**src/rtl/button_event.sv**
```systemverilog
// -----------------------------------------------------------------------------
// button_event
//   Classifies a debounced button level into click / double-click / long-press
//   events, with optional auto-repeat while the button stays held long.
//
//   Optional feature macro: BUTTON_REPEAT_EN
//     defined   -> o_repeat pulses every REPEAT_T ticks while in LONG
//     undefined -> o_repeat tied low, no repeat logic built
//
//   Parameters
//     TICK_DIV : clk cycles per timing tick (>=2)
//     LONG_T   : ticks held before a long press is reported (>=1)
//     DCLICK_T : ticks after release during which a new press is a double click
//     REPEAT_T : ticks between auto-repeat pulses (>=1)
//
//   Ports
//     i_clk        : system clock, all logic on rising edge
//     i_rst_n      : asynchronous active-low reset
//     i_btn        : debounced, clk-synchronous button level, 1 = pressed
//     o_click      : one-cycle pulse, single short press confirmed
//     o_dclick     : one-cycle pulse, double click
//     o_long_press : one-cycle pulse, hold reached LONG_T ticks
//     o_repeat     : one-cycle auto-repeat pulse while held long
//     o_busy       : high whenever the FSM is not IDLE
// -----------------------------------------------------------------------------
module button_event #(
  parameter int TICK_DIV = 1500,
  parameter int LONG_T   = 800,
  parameter int DCLICK_T = 250,
  parameter int REPEAT_T = 100
) (
  input  logic i_clk,
  input  logic i_rst_n,
  input  logic i_btn,
  output logic o_click,
  output logic o_dclick,
  output logic o_long_press,
  output logic o_repeat,
  output logic o_busy
);

  localparam int MAX_LD = (LONG_T > DCLICK_T) ? LONG_T : DCLICK_T;
  localparam int MAX_T  = (MAX_LD > REPEAT_T) ? MAX_LD : REPEAT_T;
  localparam int TW     = $clog2(MAX_T + 1);
  localparam int PW     = $clog2(TICK_DIV);

  typedef enum logic [2:0] {
    IDLE,
    PRESS1,
    WAIT2,
    PRESS2,
    LONG
  } state_t;

  state_t        r_state;
  state_t        w_next;
  logic          r_btn_q;
  logic [PW-1:0] r_presc;
  logic [TW-1:0] r_timer;
  logic          r_click;
  logic          r_dclick;
  logic          r_long;
  logic          r_busy;

  logic          w_rise;
  logic          w_fall;
  logic          w_tick;
  logic          w_clear;
  logic          w_click;
  logic          w_dclick;
  logic          w_long;

  assign w_rise = i_btn & ~r_btn_q;
  assign w_fall = ~i_btn & r_btn_q;
  assign w_tick = (r_presc == PW'(TICK_DIV - 1));

`ifdef BUTTON_REPEAT_EN
  logic r_repeat;
  logic w_repeat;
`endif

  // Next-state and event decode; edges are tested before tick expiry so an
  // edge landing on the expiry tick wins and suppresses the timeout pulse.
  always_comb begin
    w_next   = r_state;
    w_click  = 1'b0;
    w_dclick = 1'b0;
    w_long   = 1'b0;
`ifdef BUTTON_REPEAT_EN
    w_repeat = 1'b0;
`endif
    case (r_state)
      IDLE: begin
        if (w_rise) w_next = PRESS1;
      end
      PRESS1: begin
        if (w_fall) begin
          w_next = WAIT2;
        end else if (w_tick && (r_timer == TW'(LONG_T - 1))) begin
          w_next = LONG;
          w_long = 1'b1;
        end
      end
      WAIT2: begin
        if (w_rise) begin
          w_next = PRESS2;
        end else if (w_tick && (r_timer == TW'(DCLICK_T - 1))) begin
          w_next  = IDLE;
          w_click = 1'b1;
        end
      end
      PRESS2: begin
        if (w_fall) begin
          w_next   = IDLE;
          w_dclick = 1'b1;
        end
      end
      LONG: begin
        if (w_fall) begin
          w_next = IDLE;
`ifdef BUTTON_REPEAT_EN
        end else if (w_tick && (r_timer == TW'(REPEAT_T - 1))) begin
          w_repeat = 1'b1;
`endif
        end
      end
      default: w_next = IDLE;
    endcase
  end

`ifdef BUTTON_REPEAT_EN
  // A repeat pulse restarts the interval without leaving LONG.
  assign w_clear = (w_next != r_state) | w_repeat;
`else
  assign w_clear = (w_next != r_state);
`endif

  always_ff @(posedge i_clk or negedge i_rst_n) begin
    if (!i_rst_n) begin
      r_state <= IDLE;
      r_btn_q <= 1'b0;
    end else begin
      r_state <= w_next;
      r_btn_q <= i_btn;
    end
  end

  always_ff @(posedge i_clk or negedge i_rst_n) begin
    if (!i_rst_n) begin
      r_presc <= '0;
      r_timer <= '0;
    end else if (w_clear) begin
      r_presc <= '0;
      r_timer <= '0;
    end else if (w_tick) begin
      r_presc <= '0;
      if (r_timer != '1) r_timer <= r_timer + 1'b1;
    end else begin
      r_presc <= r_presc + 1'b1;
    end
  end

  always_ff @(posedge i_clk or negedge i_rst_n) begin
    if (!i_rst_n) begin
      r_click  <= 1'b0;
      r_dclick <= 1'b0;
      r_long   <= 1'b0;
      r_busy   <= 1'b0;
    end else begin
      r_click  <= w_click;
      r_dclick <= w_dclick;
      r_long   <= w_long;
      r_busy   <= (w_next != IDLE);
    end
  end

`ifdef BUTTON_REPEAT_EN
  always_ff @(posedge i_clk or negedge i_rst_n) begin
    if (!i_rst_n) r_repeat <= 1'b0;
    else          r_repeat <= w_repeat;
  end
  assign o_repeat = r_repeat;
`else
  assign o_repeat = 1'b0;
`endif

  assign o_click      = r_click;
  assign o_dclick     = r_dclick;
  assign o_long_press = r_long;
  assign o_busy       = r_busy;

endmodule

```
**config.mk**
```make
export PLATFORM = asap7
export DESIGN_NAME = button_event
export DESIGN_NICKNAME = d
export VERILOG_FILES = /design/src/rtl/button_event.sv
export SDC_FILE = /design/constraint.sdc
export NUM_CORES = 1
export LEC_CHECK = 0
export BUFFER_PORTS_ARGS = -buffer_cell BUFx4_ASAP7_75t_R
export CORE_MARGIN = 1.2
export CORE_UTILIZATION = 55
export CORNER = BC
export DETAILED_ROUTE_END_ITERATION = 8
export HOLD_SLACK_MARGIN = 10.0
export MAX_ROUTING_LAYER = M5
export PLACE_DENSITY_LB_ADDON = 0.2
export SKIP_LAST_GASP = 1
export SLEW_MARGIN = 30
export SYNTH_ARGS = -nofsm -noshare
export SYNTH_HDL_FRONTEND = slang
export SYNTH_SLANG_ARGS = --single-unit
```
**constraint.sdc**
```tcl
# times in ps, capacitances in fF
create_clock -name i_clk -period 677 [get_ports i_clk]
set_input_delay 67.7 -clock i_clk [delete_from_list [all_inputs] [get_ports i_clk]]
set_output_delay 67.7 -clock i_clk [all_outputs]
set_load 2 [all_outputs]
```
==> run_results.csv, run 1 <==
group,metric,value,unit
outcome,outcome,"finished, final reports clean",
global_route,gr-usage-all-layers,0.0832,
worst_setup_path,cp_slowest_cell,"DFFASRHQNx1",
worst_setup_path,worstPathArrival,314,ps
synth,yosysWarnings,1,
drt,via_per_inst,6.18,
worst_setup_path,worstPathMaxFanout,10,
placed_design,io_buffers,6,
timing,setup_viol,0,
clock_tree,cts-root-buf,"BUFx2",
placed_design,hpwlAfterDp,282,µm
worst_setup_path,path_buf_inv,0,
worst_setup_path,crit_family,"simple AND/OR/NAND/NOR gates",
worst_setup_path,cp_cell_sequence,"OR4x1, OR5x1, OR5x1, AND2x4, OA211x2, OA211x2",
worst_setup_path,end_kind,"flop",
clock_tree,clock_latency,36,ps
synth,syn-cell-area,23.6,µm²
timing,fin_skew,2.99,ps
layout,final_layout_size_suffix_gt1_frac,0.244,
floorplan,fp-row-count,23,
drt,drt_iter0_drc,42,
worst_setup_path,cp.required,708,ps
clock_tree,clk_pin_slew,19,ps
drt,firstDrtPassIters,2,
worst_setup_path,crit_type,"flop to flop",
timing,rsz0062_at_grt,"false",
floorplan,die_width,8.96,µm
floorplan,die_y,8.96,µm
floorplan,coreArea,40.2,µm²
synth,synth_comb_area_leader,"simple AND/OR/NAND/NOR gates",
layout,diodes,0,
synth,synth_area_per_cell,0.142,µm²
synth,synth_xor_area_frac,0.0475,
floorplan,initial_core_util,0.588,
synth,synth_fa_ha_area_frac,0.00555,
timing,relSlewSlack,0.811,
drt,drc,0,
pwr,p_per_area,4770,nW/µm²
clock_tree,post-cts-setup-buffers,0,
clock_tree,cts_resized,0,
drt,routedWlPerCell,1.53,µm
placed_design,pre_cts_ws,399,ps
clock_tree,hold_buffers,0,
synth,async_reset_ff_frac,1.00,
timing,slew_violations,0,
timing,tns,0,ps
global_route,grt_max_degree,30,
worst_setup_path,start_kind,"flop",
pwr,vdd_drop_max,0.00156,V
timing,hold_viol,0,
job,cap_viol_max_count,0,
clock_tree,clock_sinks,29,
placed_design,place.gp.congestion,0.528,
global_route,grt_pass1_vias,1448,
worst_setup_path,max_stage_delay,57,ps
synth,synth_top_area_frac,0.465,
global_route,grt_first_pass_wirelength,640,µm
synth,synthSimpleGateAreaFrac,0.343,
layout,most-common-layout-cells,"29 x DFFASRHQNx1, 29 x TIEHIx1, 19 x INVx1",
clock_tree,cts_tree,"built",
synth,synth_compound_area_frac,0.0783,
clock_tree,cts_max_path_buffers,2,
worst_hold_path,hold_class,"input port to flop",
timing,fin_ws,395,ps
pwr,p_leak,12.4,nW
layout,nets,204,
synth,yosysUniqueCellTypes,28,
floorplan,ioPinCount,8,
timing,finalCritPeriodShare,0.417,
clock_tree,cts.htree.levels,2,
timing,tightest_slew,60.5,ps
layout,final_util,0.669,
timing,finalCriticalPeriod,282,ps
synth,synth_flop_cell,"DFFASRHQNx1",
drt,drtAntennaViolNets,0,
clock_tree,cts_made_buffers,5,
timing,max_clock_freq,3540,MHz
drt,wirelength,377,µm
global_route,overflow,0,
synth,yosys.area.top_type,"DFFASRHQNx1",
synth,ys_seq_area_frac,0.465,
worst_setup_path,r2r_slack,395,ps
synth,syn_inst,166,
drt,vias,1526,
synth,ys_ff_latch,29,
synth,synth.area.top_cells,"DFFASRHQNx1 46%, AND3x1 4.8%, NAND2x1 4.4%",
layout,area_delta_synth_final,13.9,%
floorplan,design.die.area,80.2,µm²
sequential cells by signal (all words and copies together) (netlist names):
register / flops
o_click: 1
o_long_press: 1
r_presc: 11
r_btn_q: 1
o_busy: 1
o_dclick: 1
r_timer: 10
r_state: 3
layer usage:
metal  wire, µm  track usage
M2          147        0.138
M5            6       0.0196
M7            0            -
M6            0            -
M4           26       0.0229
M3          196        0.130
through the flow:
step	cells	cell area, µm²	hold WS [ps]	power, mW
after detailed placement	240	26.3	53.3	0.0908
final	247	26.9	37.3	0.128
after global placement	240	26.3	51.5	0.0902
after global routing	247	26.9	34.5	0.134
after floorplan	194	24.9	49.5	0.0866
after CTS	247	26.9	36.2	0.129
logic make-up after synthesis:
kind of cell,Yosys count
other,2
buffers and inverters,25
AO/OA/AOI/OAI,15
XOR/XNOR,7
AND/OR/NAND/NOR,87
adder cells (fa/ha/maj),1
flip-flops,29
worst paths after layout:
path | startpoint | end | cells past startpoint
max | r_timer[0] | r_timer[4] | 6
min | i_btn | r_btn_q | 1
max reg2reg | r_timer[0] | r_timer[4] | 6
min reg2reg | r_presc[9] | r_presc[9] | 2
max in group asynchronous | i_rst_n | r_timer[7] | 1
min in group asynchronous | i_rst_n | o_click | 1
where the power goes:
part           total (mW)  internal, mW  switching [mW]
Clock              0.0386        0.0184          0.0202
Combinational      0.0288        0.0153          0.0134
Sequential         0.0611        0.0502          0.0109
Total               0.128        0.0839          0.0445
cell type report:
| type | count | area (µm²) |
|---|---|---|
| tie cells | 30 | 1.31 |
| multi-input cells | 110 | 11.2 |
| inverters | 19 | 0.831 |
| clock buffers | 7 | 0.612 |
| well taps | 46 | 1.34 |
| repair buffers | 6 | 0.612 |
| fillers | 218 | 13.3 |
| flip-flops and latches | 29 | 11.0 |
cells in the mapped netlist, types with 2 or more instances:
cell type and instances:
DFFASRHQNx1 29, INVx1 19, AND3x1 13, NAND2x1 12, OR2x2 12, OR3x1 12
AND2x2 9, AND4x1 8, NOR2x1 7, OR4x1 6, BUFx2 5, OAI21x1 5
OR5x1 5, OA211x2 4, XOR2x2 4, XNOR2x2 3, AO21x1 2
Power figures use the tool's default switching activity.
==> run 2, diff against run 1 <==
==> constraint.sdc (replaced) <==
# times in ps, capacitances in fF
create_clock -name i_clk -period 290 [get_ports i_clk]
set_input_delay 29 -clock i_clk [delete_from_list [all_inputs] [get_ports i_clk]]
set_output_delay 29 -clock i_clk [all_outputs]
set_load 2 [all_outputs]
==> run 2 against run 1 <==
Non-clock buffer count rose by 8. Global-route usage rose by 0.31 points. Via count rose by 4.1%. Wire length rose by 1.1%. Maximum frequency rose by 2.3%. Largest cell class unchanged. Critical path type unchanged. Critical endpoint unchanged. Cell area rose by 2.4%. Critical path depth did not move. Combinational power rose by 140%. Hold slack got worse by 17 ps. Cell count rose by 3.2%.
==> run_results.csv, run 2 (synthesis gave the netlist of run 1 again) <==
group,metric,value,unit
outcome,outcome,"finished, final reports clean",
worst_setup_path,worstPathArrival,308,ps
worst_setup_path,max_stage_delay,52,ps
layout,final_util,0.685,
floorplan,design.die.area,80.2,µm²
placed_design,io_buffers,6,
layout,final_area,27.6,µm²
floorplan,fp-row-count,23,
worst_setup_path,critPathLaunch,"r_timer[1]",
drt,vias,1588,
layout,final_layout_size_suffix_gt1_frac,0.273,
timing,slew_violations,0,
worst_hold_path,hold_class,"input port to async pin",
worst_setup_path,cp.required,322,ps
pwr,p_leak,13.2,nW
floorplan,initial_core_util,0.588,
layout,num-fill-cells,210,
worst_setup_path,cp_cell_sequence,"OR4x1, OR5x1, OR5x1, AND2x4, OA211x2, OA211x2",
timing,rsz0062_at_grt,"false",
layout,stdcell_count,255,
worst_setup_path,path_buf_inv,0,
pwr,vdd_drop_max,0.00379,V
timing,fin_skew,3.54,ps
timing,max_clock_freq,3620,MHz
drt,via_per_inst,6.23,
clock_tree,clk_pin_slew,20,ps
job,cap_viol_max_count,0,
timing,setup_viol,0,
worst_setup_path,r2r_slack,14,ps
clock_tree,hold_buffers,3,
global_route,grt_max_degree,30,
clock_tree,cts_max_path_buffers,2,
worst_setup_path,cp_slowest_cell,"DFFASRHQNx1",
drt,drtAntennaViolNets,0,
timing,tightest_slew,60.0,ps
timing,tns,0,ps
clock_tree,cts_tree,"built",
timing,finalCritPeriodShare,0.952,
drt,drc,0,
clock_tree,cts_made_buffers,5,
layout,reg_top3,"r_presc (11), r_timer (10), r_state (3)",
timing,hold_viol,0,
drt,routedWlPerCell,1.49,µm
worst_setup_path,end_kind,"flop",
pwr,p_per_area,10900,nW/µm²
placed_design,place.gp.congestion,0.533,
placed_design,pre_cts_ws,17.3,ps
global_route,overflow,0,
worst_setup_path,start_kind,"flop",
floorplan,ioPinCount,8,
worst_setup_path,r2r_cells,6,
floorplan,coreArea,40.2,µm²
timing,fin_ws,13.9,ps
worst_setup_path,crit_family,"simple AND/OR/NAND/NOR gates",
drt,drt_iter0_drc,22,
worst_setup_path,endpoint,"r_timer[4]",
layout,largest_reg_flops,11,
floorplan,die_width,8.96,µm
global_route,grt_first_pass_wirelength,668,µm
drt,firstDrtPassIters,2,
clock_tree,post-cts-setup-buffers,0,
layout,nets,212,
global_route,gr-usage-all-layers,0.0863,
worst_setup_path,crit_type,"flop to flop",
worst_setup_path,worst-path-stages,6,
layout,area_delta_synth_final,16.6,%
layout,diodes,0,
placed_design,hpwlAfterDp,283,µm
clock_tree,cts_resized,0,
layout,most-common-layout-cells,"29 x DFFASRHQNx1, 29 x TIEHIx1, 19 x INVx1",
timing,relSlewSlack,0.812,
drt,wirelength,381,µm
clock_tree,clock_latency,37,ps
floorplan,die_y,8.96,µm
clock_tree,clock_sinks,29,
placed_design,placed_cells_incl_taps,244,
worst_setup_path,rr_startpoint,"r_timer[1]",
clock_tree,cts-root-buf,"BUFx2",
clock_tree,cts.htree.levels,2,
worst_setup_path,worstPathMaxFanout,10,
placed_design,dpl_cell_area,26.7,µm²
global_route,grt_pass1_vias,1486,
timing,finalCriticalPeriod,276,ps
layout,top_register,"r_presc",
worst_setup_path,r2r-end,"r_timer[4]",
## run 2: changes by cell type in the layout (fill, tap and decap cells not counted)
| cell | delta |
|---|---|
| BUFx2 | +4 |
| BUFx3 | +4 |
## run 2: through the flow
step	total power [mW]	hold slack [ps]
after floorplan	0.202	12.1
after global placement	0.211	38.5
after detailed placement	0.212	38.4
after CTS	0.301	12.0
after global routing	0.313	21.2
final	0.300	20.6
## run 2: final cells by class
type / count / area (µm²) / area share
clock buffers: 7 / 0.612 / 0.0222
inverters: 19 / 0.831 / 0.0301
multi-input cells: 110 / 11.2 / 0.407
flip-flops and latches: 29 / 11.0 / 0.399
well taps: 46 / 1.34 / 0.0487
tie cells: 30 / 1.31 / 0.0476
repair buffers: 14 / 1.25 / 0.0455
## run 2: worst reg2reg max path: stages (launching register included)
cell and delay, ps:
DFFASRHQNx1 52, OR4x1 38, OR5x1 43, OR5x1 45
AND2x4 24, OA211x2 38, OA211x2 33
## run 2: how the worst min path moves through the flow
stage / start / endpoint / slack [ps] / cells past startpoint
after floorplan: i_rst_n / o_busy / 12 / 0
after global routing: i_rst_n / r_presc[2] / 21 / 3
after detailed placement: i_btn / r_btn_q / 38 / 1
after global placement: i_btn / r_btn_q / 38 / 1
after CTS: i_rst_n / r_presc[2] / 12 / 2
final: i_rst_n / r_presc[2] / 21 / 3
## run 2: where the power goes
| part | internal [mW] | switching [mW] | total (mW) |
|---|---|---|---|
| Sequential | 0.117 | 0.0254 | 0.143 |
| Combinational | 0.0366 | 0.0311 | 0.0677 |
| Clock | 0.0429 | 0.0472 | 0.0900 |
## run 2: routing by layer
layer,GRT usage,vias to the layer above,wire [µm]
M1,-,620,-
M2,0.149,891,142
M3,0.131,70,197
M4,0.0235,7,33
M5,0.0196,0,6
M6,-,0,0
M7,-,-,0
==> run 3, diff against run 2 <==
--- a/config.mk
+++ b/config.mk
@@ -6,8 +6,7 @@
 export NUM_CORES = 1
 export LEC_CHECK = 0
 export BUFFER_PORTS_ARGS = -buffer_cell BUFx4_ASAP7_75t_R
-export CORE_MARGIN = 1.2
-export CORE_UTILIZATION = 55
+export CORE_UTILIZATION = 40
 export CORNER = BC
 export DETAILED_ROUTE_END_ITERATION = 8
 export HOLD_SLACK_MARGIN = 10.0
==> run 3 against run 2 <==
Wire length grew 0.79%. Sequential share of layout area shrank 0.85 points. Critical path depth is the same. Clock power grew 41%.
==> run_results.csv, run 3 (synthesis gave the netlist of run 1 again) <==
group,metric,value,unit
timing,rsz0062_at_grt,"false",
timing,slew_violations,0,
layout,stdcell_count,266,
pwr,vdd_drop_max,0.00257,V
layout,diodes,0,
worst_setup_path,worstPathMaxFanout,10,
worst_setup_path,end_kind,"flop",
clock_tree,cts_max_path_buffers,2,
worst_setup_path,cp_cell_sequence,"OR4x1, OR5x1, OR5x1, AND2x4, OA211x2, OA211x2",
timing,finalCritPeriodShare,0.926,
drt,wl_m4,20,µm
clock_tree,cts_tree,"built",
worst_setup_path,cp.required,325,ps
floorplan,coreArea,57.6,µm²
drt,via_per_inst,5.85,
floorplan,fp-row-count,28,
clock_tree,cts-root-buf,"BUFx2",
worst_setup_path,crit_family,"simple AND/OR/NAND/NOR gates",
floorplan,initial_core_util,0.411,
layout,largest_reg_flops,11,
layout,top_register,"r_presc",
global_route,grt_max_degree,30,
layout,final_layout_size_suffix_gt1_frac,0.276,
worst_setup_path,path_buf_inv,0,
worst_setup_path,worst-path-stages,6,
layout,final_util,0.489,
drt,drt_iter0_drc,37,
worst_setup_path,start_kind,"flop",
pwr,p_leak,13.4,nW
worst_hold_path,hold_depth,3,
timing,relSlewSlack,0.807,
worst_setup_path,cp_slowest_cell,"DFFASRHQNx1",
job,cap_viol_max_count,0,
global_route,grt_pass1_vias,1429,
clock_tree,cts_made_buffers,5,
timing,max_clock_freq,3720,MHz
clock_tree,clk_pin_slew,22,ps
clock_tree,post-cts-setup-buffers,0,
global_route,overflow,0,
layout,most-common-layout-cells,"29 x DFFASRHQNx1, 29 x TIEHIx1, 19 x INVx1",
timing,tightest_slew,61.7,ps
clock_tree,clock_sinks,29,
layout,reg_top3,"r_presc (11), r_timer (10), r_state (3)",
layout,nets,212,
worst_hold_path,hold_class,"input port to flop",
clock_tree,clock_latency,37,ps
placed_design,io_buffers,6,
clock_tree,hold_buffers,3,
drt,drtAntennaViolNets,0,
floorplan,die_width,9.69,µm
timing,setup_viol,0,
worst_setup_path,max_stage_delay,54,ps
layout,final_area,28.2,µm²
worst_setup_path,crit_type,"flop to flop",
drt,wirelength,384,µm
placed_design,placed_cells_incl_taps,254,
drt,m3_length,192,µm
floorplan,die_y,9.69,µm
layout,area_delta_synth_final,19.1,%
timing,tns,0,ps
clock_tree,cts_resized,0,
timing,finalCriticalPeriod,268,ps
drt,vias,1556,
global_route,grt_first_pass_wirelength,627,µm
clock_tree,cts.htree.levels,2,
drt,wl_m2,163,µm
floorplan,ioPinCount,8,
timing,hold_viol,0,
global_route,gr-usage-all-layers,0.0721,
worst_setup_path,worstPathArrival,303,ps
placed_design,hpwlAfterDp,290,µm
layout,num-fill-cells,296,
outcome,outcome,"finished, final reports clean",
drt,drc,0,
pwr,p_per_area,12000,nW/µm²
timing,fin_skew,2.97,ps
floorplan,design.die.area,93.9,µm²
drt,firstDrtPassIters,2,
worst_setup_path,r2r_cells,6,
placed_design,place.gp.congestion,0.561,
placed_design,dpl_cell_area,27.0,µm²
drt,routedWlPerCell,1.44,µm
## run 3: power by group
group / internal (mW) / total (mW) / switching, mW / leakage (nW)
logic: 0.0373 / 0.0702 / 0.0329 / 9.69
registers: 0.117 / 0.141 / 0.0240 / 3.02
clock network: 0.0716 / 0.127 / 0.0554 / 0.739
## run 3: cell type report
type	count	area, µm²	share of cell area
Timing Repair Buffer	14	1.25	0.0445
Tie cell	30	1.31	0.0466
Tap cell	56	1.63	0.0580
Clock inverter	1	0.0875	0.00311
Multi-Input combinational cell	110	11.2	0.399
Inverter	19	0.831	0.0295
Sequential cell	29	11.0	0.390
Clock buffer	7	0.831	0.0295
## run 3: per-layer routing
metal / global-route usage / share of wire / vias to the layer above
M5: 0.0164 / 0.018 / 0
M4: 0.0207 / 0.052 / 11
M2: 0.126 / 0.42 / 860
M7: - / 0 / -
M3: 0.108 / 0.50 / 64
M1: - / - / 621
M6: - / 0 / 0
## run 3: metrics by stage
| step | power (mW) | hold WS, ps | worst slack (ps) |
|---|---|---|---|
| 2_1_floorplan | 0.202 | 12.1 | 21.1 |
| 5_1_grt | 0.348 | 20.1 | 16.9 |
| 3_3_place_gp | 0.212 | 38.4 | 26.3 |
| 6_report | 0.338 | 21.4 | 21.5 |
| 4_1_cts | 0.339 | 10.6 | 21.3 |
| 3_5_place_dp | 0.213 | 38.5 | 22.8 |
## run 3: worst register-to-register path: cells and delay by family (launching register included)
family | cells | stage delay, ps
simple gates | 4 | 142
compound gates | 2 | 70
flops | 1 | 54
## run 3: final timing paths
path                            start    endpoint  slack [ps]
setup reg to reg           r_timer[3]  r_timer[4]          22
setup / recovery           r_timer[3]  r_timer[4]          22
min in group asynchronous     i_rst_n  r_presc[5]          22
hold / removal                  i_btn     r_btn_q          21
hold reg to reg            r_timer[7]  r_timer[7]          52
max in group asynchronous     i_rst_n  r_state[2]         252
